`config.mk`:
```
export PLATFORM = ihp-sg13g2
export DESIGN_NAME = fifo_rd_serializer
export DESIGN_NICKNAME = d
export VERILOG_FILES = /design/src/rtl/fifo_rd_serializer.sv
export SDC_FILE = /design/constraint.sdc
export NUM_CORES = 1
export LEC_CHECK = 0
export ABC_AREA = 1
export CAP_MARGIN = 25
export CORE_UTILIZATION = 55
export DETAILED_ROUTE_END_ITERATION = 8
export DONT_BUFFER_PORTS = 1
export PLACE_DENSITY = 0.73
export SLEW_MARGIN = 20
export SYNTH_ARGS = -nofsm -noshare
export SYNTH_HDL_FRONTEND = slang
export SYNTH_SLANG_ARGS = --single-unit
```
`constraint.sdc`:
```
create_clock -name clk -period 1.5 [get_ports clk]
set_clock_uncertainty 0.2 [all_clocks]
set_input_delay 0 -clock clk [delete_from_list [all_inputs] [get_ports clk]]
set_output_delay 0 -clock clk [all_outputs]
set_load 0.005 [all_outputs]
```
`src/rtl/fifo_rd_serializer.sv`:
```
// Drains a standard-mode FIFO read port into a narrow valid/ready stream.
// Each wide word is emitted as IN_WIDTH/OUT_WIDTH slices, one per cycle.
module fifo_rd_serializer #(
  parameter int IN_WIDTH  = 32,
  parameter int OUT_WIDTH = 8,
  parameter bit MSB_FIRST = 1'b1
) (
  input  logic                 clk,
  input  logic                 rst,
  input  logic [IN_WIDTH-1:0]  fifo_dout,
  input  logic                 fifo_empty,
  output logic                 fifo_rd_en,
  output logic [OUT_WIDTH-1:0] m_data,
  output logic                 m_valid,
  input  logic                 m_ready,
  output logic                 m_last,
  output logic                 busy
);

  localparam int N  = IN_WIDTH / OUT_WIDTH;
  localparam int CW = (N > 1) ? $clog2(N) : 1;
  localparam int NS = 2 ** CW;
  localparam logic [CW-1:0] CNT_LAST = CW'(N - 1);

  logic [IN_WIDTH-1:0]  word0;
  logic [IN_WIDTH-1:0]  word1;
  logic [IN_WIDTH-1:0]  nxt_w0;
  logic [IN_WIDTH-1:0]  nxt_w1;
  logic [1:0]           stored;
  logic [1:0]           nxt_stored;
  logic [1:0]           occ;
  logic                 inflight;
  logic [CW-1:0]        cnt;
  logic [CW-1:0]        sel;
  logic                 hs;
  logic                 pop;
  logic [OUT_WIDTH-1:0] slices [NS];

  assign m_valid = (stored != 2'd0);
  assign hs      = m_valid && m_ready;
  assign pop     = hs && (cnt == CNT_LAST);
  assign m_last  = m_valid && (cnt == CNT_LAST);
  assign occ     = stored + {1'b0, inflight};
  assign busy    = (occ != 2'd0);

  // Lookahead on the final slice keeps one word per cycle when N=1
  assign fifo_rd_en = !rst && !fifo_empty &&
                      ((occ < 2'd2) || ((occ == 2'd2) && pop));

  for (genvar i = 0; i < NS; i++) begin : g_slice
    if (i < N) begin : g_real
      assign slices[i] = word0[i*OUT_WIDTH +: OUT_WIDTH];
    end else begin : g_pad
      assign slices[i] = '0;
    end
  end

  assign sel    = MSB_FIRST ? (CNT_LAST - cnt) : cnt;
  assign m_data = slices[sel];

  always_comb begin
    nxt_w0     = word0;
    nxt_w1     = word1;
    nxt_stored = stored;
    if (pop) begin
      nxt_w0     = word1;
      nxt_stored = stored - 2'd1;
    end
    // Returning read lands in the first free slot after any pop
    if (inflight) begin
      if (nxt_stored == 2'd0) begin
        nxt_w0 = fifo_dout;
      end else begin
        nxt_w1 = fifo_dout;
      end
      nxt_stored = nxt_stored + 2'd1;
    end
  end

  always_ff @(posedge clk) begin
    if (rst) begin
      word0    <= '0;
      word1    <= '0;
      stored   <= 2'd0;
      inflight <= 1'b0;
      cnt      <= '0;
    end else begin
      word0    <= nxt_w0;
      word1    <= nxt_w1;
      stored   <= nxt_stored;
      inflight <= fifo_rd_en;
      if (hs) begin
        cnt <= (cnt == CNT_LAST) ? '0 : cnt + CW'(1);
      end
    end
  end

endmodule

```
==> flow_summary.yaml, run 1 <==
power:
  powerDensity_nw_per_um2: 522
  max-vdd-ir-drop_mv: 7.44
  leakage_nw: 281
clocking:
  cts_tree: "done"
  clock-root-buffer: "buf_4"
  cts_max_path_buffers: 2
  clock_sinks: 69
  clk_pin_slew_ns: 0.03
  clock_latency_ns: 0.33
  numCtsBuffers: 17
  htree_levels: 4
sta:
  holdWs_ns: -0.475
  fin_ws_ns: 0.0833
  finalCritPeriodShare_pct: 94.4
  maxSlewHeadroom_pct: 92.4
  tightest_slew_ns: 0.190
  timing.fmax_mhz: 706
  drv_fanout: 1
  finalHoldViolCount: 70
  setup_viol: 0
  finalCriticalPeriod_ns: 1.42
  rsz0062_at_grt: "yes"
  slew_viol_final: 0
  setup_tns_ns: 0
yosys:
  synth.yosys.seq_area_share_pct: 48.5
  avgSynthCellArea_sq_um: 14.0
  netlist_area_sq_um: 6970
  synth.most_common_cell: "nand2_1"
  yosys.area.top_type: "dfrbpq_1"
  synth_common_cells: "nand2_1, dfrbpq_1, a21oi_1"
  yosysWarnings: 1
  syn_inst: 497
  synthTopCellsByArea: "dfrbpq_1, nand2_1, a21oi_1, nand4_1, nand3_1"
  synth_top_area_share_pct: 48.5
  yosys_most_used_dff: "dfrbpq_1"
  ys_types: 24
  synth-seq-cells: 69
floorplan:
  tapCellCount: 0
  die_h_microns: 148
  io_pins: 48
  rows: 29
  fp.dieW_microns: 148
  fp.coreArea_sq_um: 12300
  initial_core_util_pct: 56.6
  die-area_sq_um: 21800
place:
  dp.cells: 586
  post-place-ws_ns: 0.0445
  place.gp.congestion: 0.472
  hpwl_mm: 10.1
  port_buffers: 0
drt:
  ant_nets: 0
  drt_iter0_drc: 230
  vias: 3556
  drcViolationCount: 0
  dr.pass1.iters: 4
  via_per_inst: 5.58
  routed_wl_mm: 13.5
  wl_per_cell_microns: 21.2
grt:
  antenna_found_initial: 0
  grt_first_pass_wirelength_mm: 21.5
  grt_max_degree: 71
  grt_overflow: 0
  grt_pass1_vias: 3501
  track_usage_pct: 8.70
critical_path:
  rr_startpoint: "stored[1]"
  cp-end-kind: "flip-flop"
  critPathKind: "reg2reg"
  critPathLaunch: "stored[1]"
  crit_required_ns: 1.51
  cp_data_arrival_time_ns: 1.43
  crit_path_max_fanout: 8
  worst_setup_path_start_kind: "flip-flop"
final_layout:
  syn2layout_area_growth_pct: 19.8
  instances_no_fill: 637
  finalNetCount: 664
  diodes: 0
  drive_gt1_share_pct: 7.69
outcome:
  violations: "negative hold slack, max-fanout violations"
  status: "finished, violations left"
job:
  cap_violations: 0
min_path:
  hold_start: "rst"
  worst_hold_path_type: "in2reg"
## registers in the layout, summed over array words and instances (netlist names)
| signal | flops |
|---|---|
| cnt | 2 |
| inflight | 1 |
| stored | 2 |
| word0 | 32 |
| word1 | 32 |
## final cells by class
type,count,area (sq um)
multi-input cells,347,2960
inverters,41,236
flip-flops and latches,69,3380
repair buffers,83,835
clock inverters,11,59.9
fillers,631,3950
tie cells,69,501
clock buffers,17,392
## cells by family (layout without fill, tap and decap cells)
family,count (synthesis),count (layout),share of synthesized area [%]
AOI/OAI and AO/OA,94,94,12.5
xor gates and xnor gates,3,3,0.624
buffers and inverters,80,152,9.29
DFF,69,69,48.5
other,1,69,0.104
and+or+nand+nor,250,250,29.0
## final timing paths
path                                  end  slack, ns  depth (start not counted)
worst max-delay path            word0[16]       0.08                         10
worst min-delay path            word0[25]      -0.48                          1
worst max register to register  word0[16]       0.08                         10
worst min register to register  word1[29]       0.09                          2
## critical path: stages, from the launching register on
cell	delay, ns
dfrbpq_1	0.20
nor2_2	0.06
nor2b_2	0.08
nand2_2	0.10
nand2_2	0.08
nand3_1	0.13
buf_2	0.15
buf_4	0.11
nand2_1	0.04
nand2_1	0.08
a21oi_2	0.07
## placed cells by master (no fill, tap or decap)
cell type / netlist / layout
xor2_1: 1 / 1
buf_2: 6 / 14
xnor2_1: 2 / 2
a22oi_1: 8 / 8
nor3_1: 3 / 2
nand2_2: 3 / 3
dlygate4sd3_1: 0 / 16
o21ai_1: 17 / 17
buf_8: 7 / 18
nor3_2: 0 / 1
nor2_2: 1 / 2
tiehi: 1 / 69
nand4_1: 32 / 32
buf_1: 25 / 47
dfrbpq_1: 69 / 69
nand3b_1: 1 / 1
nor2b_2: 1 / 1
inv_4: 1 / 2
a21oi_2: 1 / 2
nand3_1: 34 / 34
nor2_1: 11 / 10
a21oi_1: 68 / 67
nand2_1: 164 / 164
inv_1: 38 / 49
inv_2: 2 / 1
buf_4: 1 / 5
## metal layers
metal   up-vias  routed length (microns)  share of wire, %  global-route usage, %
Metal1     1899                        -                 -                      -
Metal2     1561                     7200                53                   21.8
Metal5        -                        0                 0                      0
Metal4        0                      545               4.0                 0.0211
Metal3       96                     5760                43                   13.9
## where the power goes
part	internal (mW)	switching, mW
clock	0.825	0.519
combinational	0.152	0.219
sequential	2.62	0.0371
## per-stage QoR
stage	power (mW)	util, %	instance area, sq um	hold WS, ns
final	4.37	67.9	8360	-0.475
after global routing	4.54	67.9	8360	-0.497
after CTS	4.35	65.0	8010	-0.475
after detailed placement	3.00	61.1	7520	-0.163
after global placement	2.99	61.1	7520	-0.162
after floorplan	2.92	-	7470	-0.171
## repair_timing
item,in CTS,in global routing
hold endpoints to repair,70,70
resized for setup,0,22
setup buffers,0,7
setup endpoints to repair,0,37
hold buffers,2,14
Note: power is estimated with default switching activity, not from simulation.
==> run 2: changes to the inputs <==
- CORE_MARGIN: unset -> 25
==> run 2 against run 1 <==
The run still ends with negative hold slack, max-fanout violations unresolved. Die area rose by 21%. Maximum frequency fell by 0.45%. Largest cell class unchanged. Register-to-register slack barely moved.
==> flow_summary.yaml, run 2 (same netlist as run 1, synthesis figures left out) <==
outcome:
  status: "finished, violations left"
  violations: "negative hold slack, max-fanout violations"
critical_path:
  worstRegToRegCells: 10
  worst_setup_path_start_kind: "flip-flop"
  critPathLaunch: "stored[1]"
  crit_path_max_fanout: 8
  reg2reg_to: "word0[7]"
  cp_slowest_cell: "dfrbpq_1"
  slowest_delay_ns: 0.21
  cp_data_arrival_time_ns: 1.22
  crit_chain: "nor2_2, nor2b_2, nand2_2, inv_2, buf_2, a21oi_1, nor3_2"
  rr_startpoint: "stored[1]"
  crit_required_ns: 1.30
  cp-end-kind: "output pin"
  critPathKind: "reg2out"
  rrSetupSlack_ns: 0.08
drt:
  ant_nets: 0
  via_per_inst: 5.60
  routed_wl_mm: 14.9
  wl_per_cell_microns: 22.3
  drt_iter0_drc: 257
  vias: 3759
  dr.pass1.iters: 4
  drcViolationCount: 0
min_path:
  worst_hold_path_type: "in2reg"
  hold_depth: 3
  holdPathEnd: "word1[31]"
  hold_start: "fifo_dout[31]"
final_layout:
  syn2layout_area_growth_pct: 30.3
  drive_gt1_share_pct: 7.45
  fin_util_pct: 74.1
  final_area_sq_um: 9090
  top_regs: "word0: 32 flops, word1: 32 flops"
  mostFrequentLayoutCell: "nand2_1"
  diodes: 0
  fill_cells: 572
  final_cell_mix: "nand2_1, dfrbpq_1, tiehi"
  finalNetCount: 698
grt:
  antenna_found_initial: 0
  grt_overflow: 0
  track_usage_pct: 7.53
  grt_max_degree: 71
  grt_pass1_vias: 3490
  grt_first_pass_wirelength_mm: 22.6
power:
  p_int_mw: 3.65
  finalPower_mw: 4.47
  leakage_nw: 255
  seqPwrFrac_pct: 59.3
  powerDensity_nw_per_um2: 492
  power_switching_uw: 820
  pwr-share-clk_pct: 30.3
  swShare_pct: 18.3
  max-vdd-ir-drop_mv: 11.0
  comb_power_share_pct: 10.4
sta:
  maxSlewHeadroom_pct: 91.9
  rsz0062_at_grt: "yes"
  finalCritPeriodShare_pct: 94.9
  slew_viol_final: 0
  holdWs_ns: -0.00982
  setup_viol: 0
  finalHoldViolCount: 1
  timing.fmax_mhz: 703
  drv_fanout: 2
  tightest_slew_ns: 0.204
  finalCriticalPeriod_ns: 1.42
clocking:
  clock-root-buffer: "buf_4"
  cts_max_path_buffers: 2
  numCtsBuffers: 17
  clock_latency_ns: 0.33
  htree_levels: 4
  clk_pin_slew_ns: 0.03
  clock_sinks: 69
  cts_tree: "done"
floorplan:
  die_h_microns: 163
  die-area_sq_um: 26400
  tapCellCount: 0
  initial_core_util_pct: 56.9
  fp.dieW_microns: 163
  fp.coreArea_sq_um: 12300
  io_pins: 48
  rows: 29
place:
  hpwl_mm: 10.8
  port_buffers: 0
  placed_area_sq_um: 7480
  place.gp.congestion: 0.504
job:
  cap_violations: 0
## run 2: timing repair
action / CTS / global route
setup buffers: 0 / 0
setup endpoints to repair: 0 / 40
hold buffers: 4 / 62
hold endpoints to repair: 70 / 70
gates resized for setup: 0 / 18
## run 2: per-stage QoR
step                hold slack [ns]  instances  setup TNS, ns  setup slack, ns
floorplan                    -0.171        565              0            0.182
global route               -0.00211        671         -0.164          -0.0564
finish                     -0.00982        671              0           0.0768
detailed placement           -0.158        577              0           0.0750
CTS                          -0.457        609              0           0.0132
global placement             -0.159        577              0            0.130
## run 2: metal layers
metal / up-vias / track usage (%) / routed length, microns
Metal5: - / 0 / 8
Metal4: 2 / 0 / 460
Metal3: 101 / 11.6 / 6350
Metal2: 1690 / 19.3 / 8120
Metal1: 1966 / - / -
## run 2: worst max-delay path, delay by kind of cell (launching register included)
kind	cells	cell delay (ns)
AND/OR/NAND/NOR	4	0.35
buffers and inverters	2	0.24
flip-flops	1	0.21
AO/OA/AOI/OAI	1	0.10
## run 2: worst max-delay path by stage
stage	end
after global routing	fifo_rd_en
after floorplan	word1[2]
after CTS	m_data[1]
final	fifo_rd_en
after detailed placement	word0[16]
after global placement	word0[21]
## run 2: final cells by class
type,instances,area [sq um],share of cell area (%)
Timing Repair Buffer,117,1570,17.3
Multi-Input combinational cell,347,2950,32.5
Inverter,41,232,2.56
Clock inverter,11,59.9,0.659
Sequential cell,69,3380,37.2
Tie cell,69,501,5.51
Clock buffer,17,392,4.31
## run 2: power groups by stage
stage / combinational, mW / sequential, mW / clock, mW
after detailed placement: 0.315 / 2.68 / 0
after global routing: 0.520 / 2.66 / 1.46
after CTS: 0.323 / 2.65 / 1.37
after floorplan: 0.257 / 2.66 / 0
after global placement: 0.305 / 2.67 / 0
final: 0.466 / 2.65 / 1.35
==> run 3: changes to the inputs <==
- CORE_UTILIZATION: 55 -> 50
- CTS_BUF_LIST: unset -> sg13g2_buf_4 sg13g2_buf_8 sg13g2_buf_16
- PLACE_DENSITY: 0.73 -> 0.67
==> run 3 against run 2 <==
Sequential share of layout area fell by 3.5 points. Largest power group unchanged. The run ends with max-fanout violations unresolved. Critical path type unchanged. Cell area rose by 11%. Setup slack got worse by 0.040 ns. Sequential power barely moved. Critical path depth rose by 1. Clock-buffer cell count did not move. Routed wire length rose by 11%. Non-clock buffer count rose by 42. Core utilization rose by 1.2 points. Clock power rose by 71%. Power rose by 23%.
==> flow_summary.yaml, run 3 (same netlist as run 1, synthesis figures left out) <==
critical_path:
  crit_path_max_fanout: 4
  rr_startpoint: "stored[0]"
  critPathKind: "reg2out"
  cp-end-kind: "output pin"
  worst_setup_path_start_kind: "flip-flop"
  cp_data_arrival_time_ns: 1.26
  worstRegToRegCells: 10
  crit_required_ns: 1.30
  reg2reg_to: "word0[28]"
  rrSetupSlack_ns: 0.04
final_layout:
  instances_no_fill: 713
  ff_latch_area_sq_um: 3380
  mostFrequentLayoutCell: "nand2_1"
  fill_cells: 547
  top_regs: "word0: 32 flops, word1: 32 flops"
  final_area_sq_um: 10000
  final_cell_mix: "nand2_1, dlygate4sd3_1, tiehi"
  finalNetCount: 740
  syn2layout_area_growth_pct: 44.0
  multi_input_area_sq_um: 2960
  drive_gt1_share_pct: 7.99
  diodes: 0
drt:
  drt-metal2-wl_mm: 9.15
  wl_per_cell_microns: 23.3
  routed.top_layer: "Metal5"
  wl_metal3_mm: 6.90
  vias: 3981
  ant_nets: 0
  drt_iter0_drc: 234
  routed_wl_mm: 16.6
  wl_metal4_microns: 528
  dr.pass1.iters: 4
  via_per_inst: 5.58
  drcViolationCount: 0
clocking:
  clk_pin_slew_ns: 0.03
  cts_tree: "done"
  htree_levels: 4
  clock-root-buffer: "buf_4"
  numCtsBuffers: 17
  clock_latency_ns: 0.45
  cts_max_path_buffers: 2
  clock_sinks: 69
power:
  max-vdd-ir-drop_mv: 11.8
  powerDensity_nw_per_um2: 548
  finalPower_mw: 5.50
  leakage_nw: 295
grt:
  track_usage_pct: 7.04
  antenna_found_initial: 0
  grt_overflow: 0
  grt_pass1_vias: 3614
  grt_max_degree: 71
  grt_first_pass_wirelength_mm: 23.0
floorplan:
  die_h_microns: 168
  fp.dieW_microns: 168
  fp.coreArea_sq_um: 13300
  tapCellCount: 0
  io_pins: 48
  rows: 30
  die-area_sq_um: 28300
  initial_core_util_pct: 52.3
sta:
  setup_viol: 0
  setup_tns_ns: 0
  drv_fanout: 3
  slew_viol_final: 0
  timing.fmax_mhz: 684
  maxSlewHeadroom_pct: 80.8
  rsz0062_at_grt: "yes"
  tightest_slew_ns: 0.483
  finalHoldViolCount: 0
  finalCriticalPeriod_ns: 1.46
  finalCritPeriodShare_pct: 97.5
min_path:
  holdPathEnd: "word0[19]"
  hold_depth: 4
  hold_start: "rst"
  worst_hold_path_type: "in2reg"
outcome:
  violations: "max-fanout violations"
  status: "finished, violations left"
place:
  dp.cells: 587
  hpwl_mm: 11.0
  place.gp.congestion: 0.502
  port_buffers: 0
  placed_area_sq_um: 7540
job:
  cap_violations: 0
-- run 3: worst max-delay path by stage --
stage,depth (start not counted),endpoint,startpoint,slack (ns)
2_1_floorplan,10,word1[2],stored[0],0.18
3_3_place_gp,10,word0[28],stored[1],0.10
3_5_place_dp,10,word0[27],stored[1],0.05
4_1_cts,8,fifo_rd_en,stored[1],0.002
5_1_grt,5,fifo_rd_en,stored[0],-0.07
6_report,8,fifo_rd_en,stored[0],0.04
-- run 3: worst max-delay path: stages, from the launching register on --
cell      delay [ns]
dfrbpq_1        0.21
nor2_2          0.06
nor2b_2         0.07
nand2_2         0.09
buf_8           0.10
inv_8           0.03
buf_16          0.06
a21oi_2         0.07
nor3_2          0.12
-- run 3: repair_timing --
item                                    CTS  global route
endpoints found under the setup margin    9            58
setup buffers                             0            13
pin swaps                                 0             6
hold buffers                              2            83
resized for setup                        11            24
hold endpoints to repair                 70            70
-- run 3: layout make-up --
type                       count  share of cell area (%)
clock inverter                11                   0.596
clock buffer                  17                    7.37
sequential                    69                    33.7
inverter                      41                    2.46
multi-input combinational    347                    29.4
timing repair buffer         159                    21.5
tie                           69                    4.99
-- run 3: power by group --
| part | internal, mW | switching, mW | total [mW] |
|---|---|---|---|
| registers | 2.62 | 0.0397 | 2.65 |
| logic | 0.261 | 0.272 | 0.533 |
| clock network | 1.65 | 0.666 | 2.31 |
| total | 4.52 | 0.978 | 5.50 |
-- run 3: metal layers --
layer	GRT usage [%]	vias up
Metal5	0	-
Metal4	0	2
Metal3	11.3	113
Metal2	17.5	1816
Metal1	-	2050
-- run 3: metrics by stage --
| step | hold slack [ns] | util [%] | worst slack, ns |
|---|---|---|---|
| after floorplan | -0.171 | - | 0.182 |
| after global placement | -0.159 | 56.5 | 0.102 |
| after detailed placement | -0.160 | 56.5 | 0.0541 |
| after CTS | -0.593 | 63.1 | 0.00162 |
| after global routing | 0.0180 | 75.3 | -0.0719 |
| final | 0.0277 | 75.3 | 0.0372 |
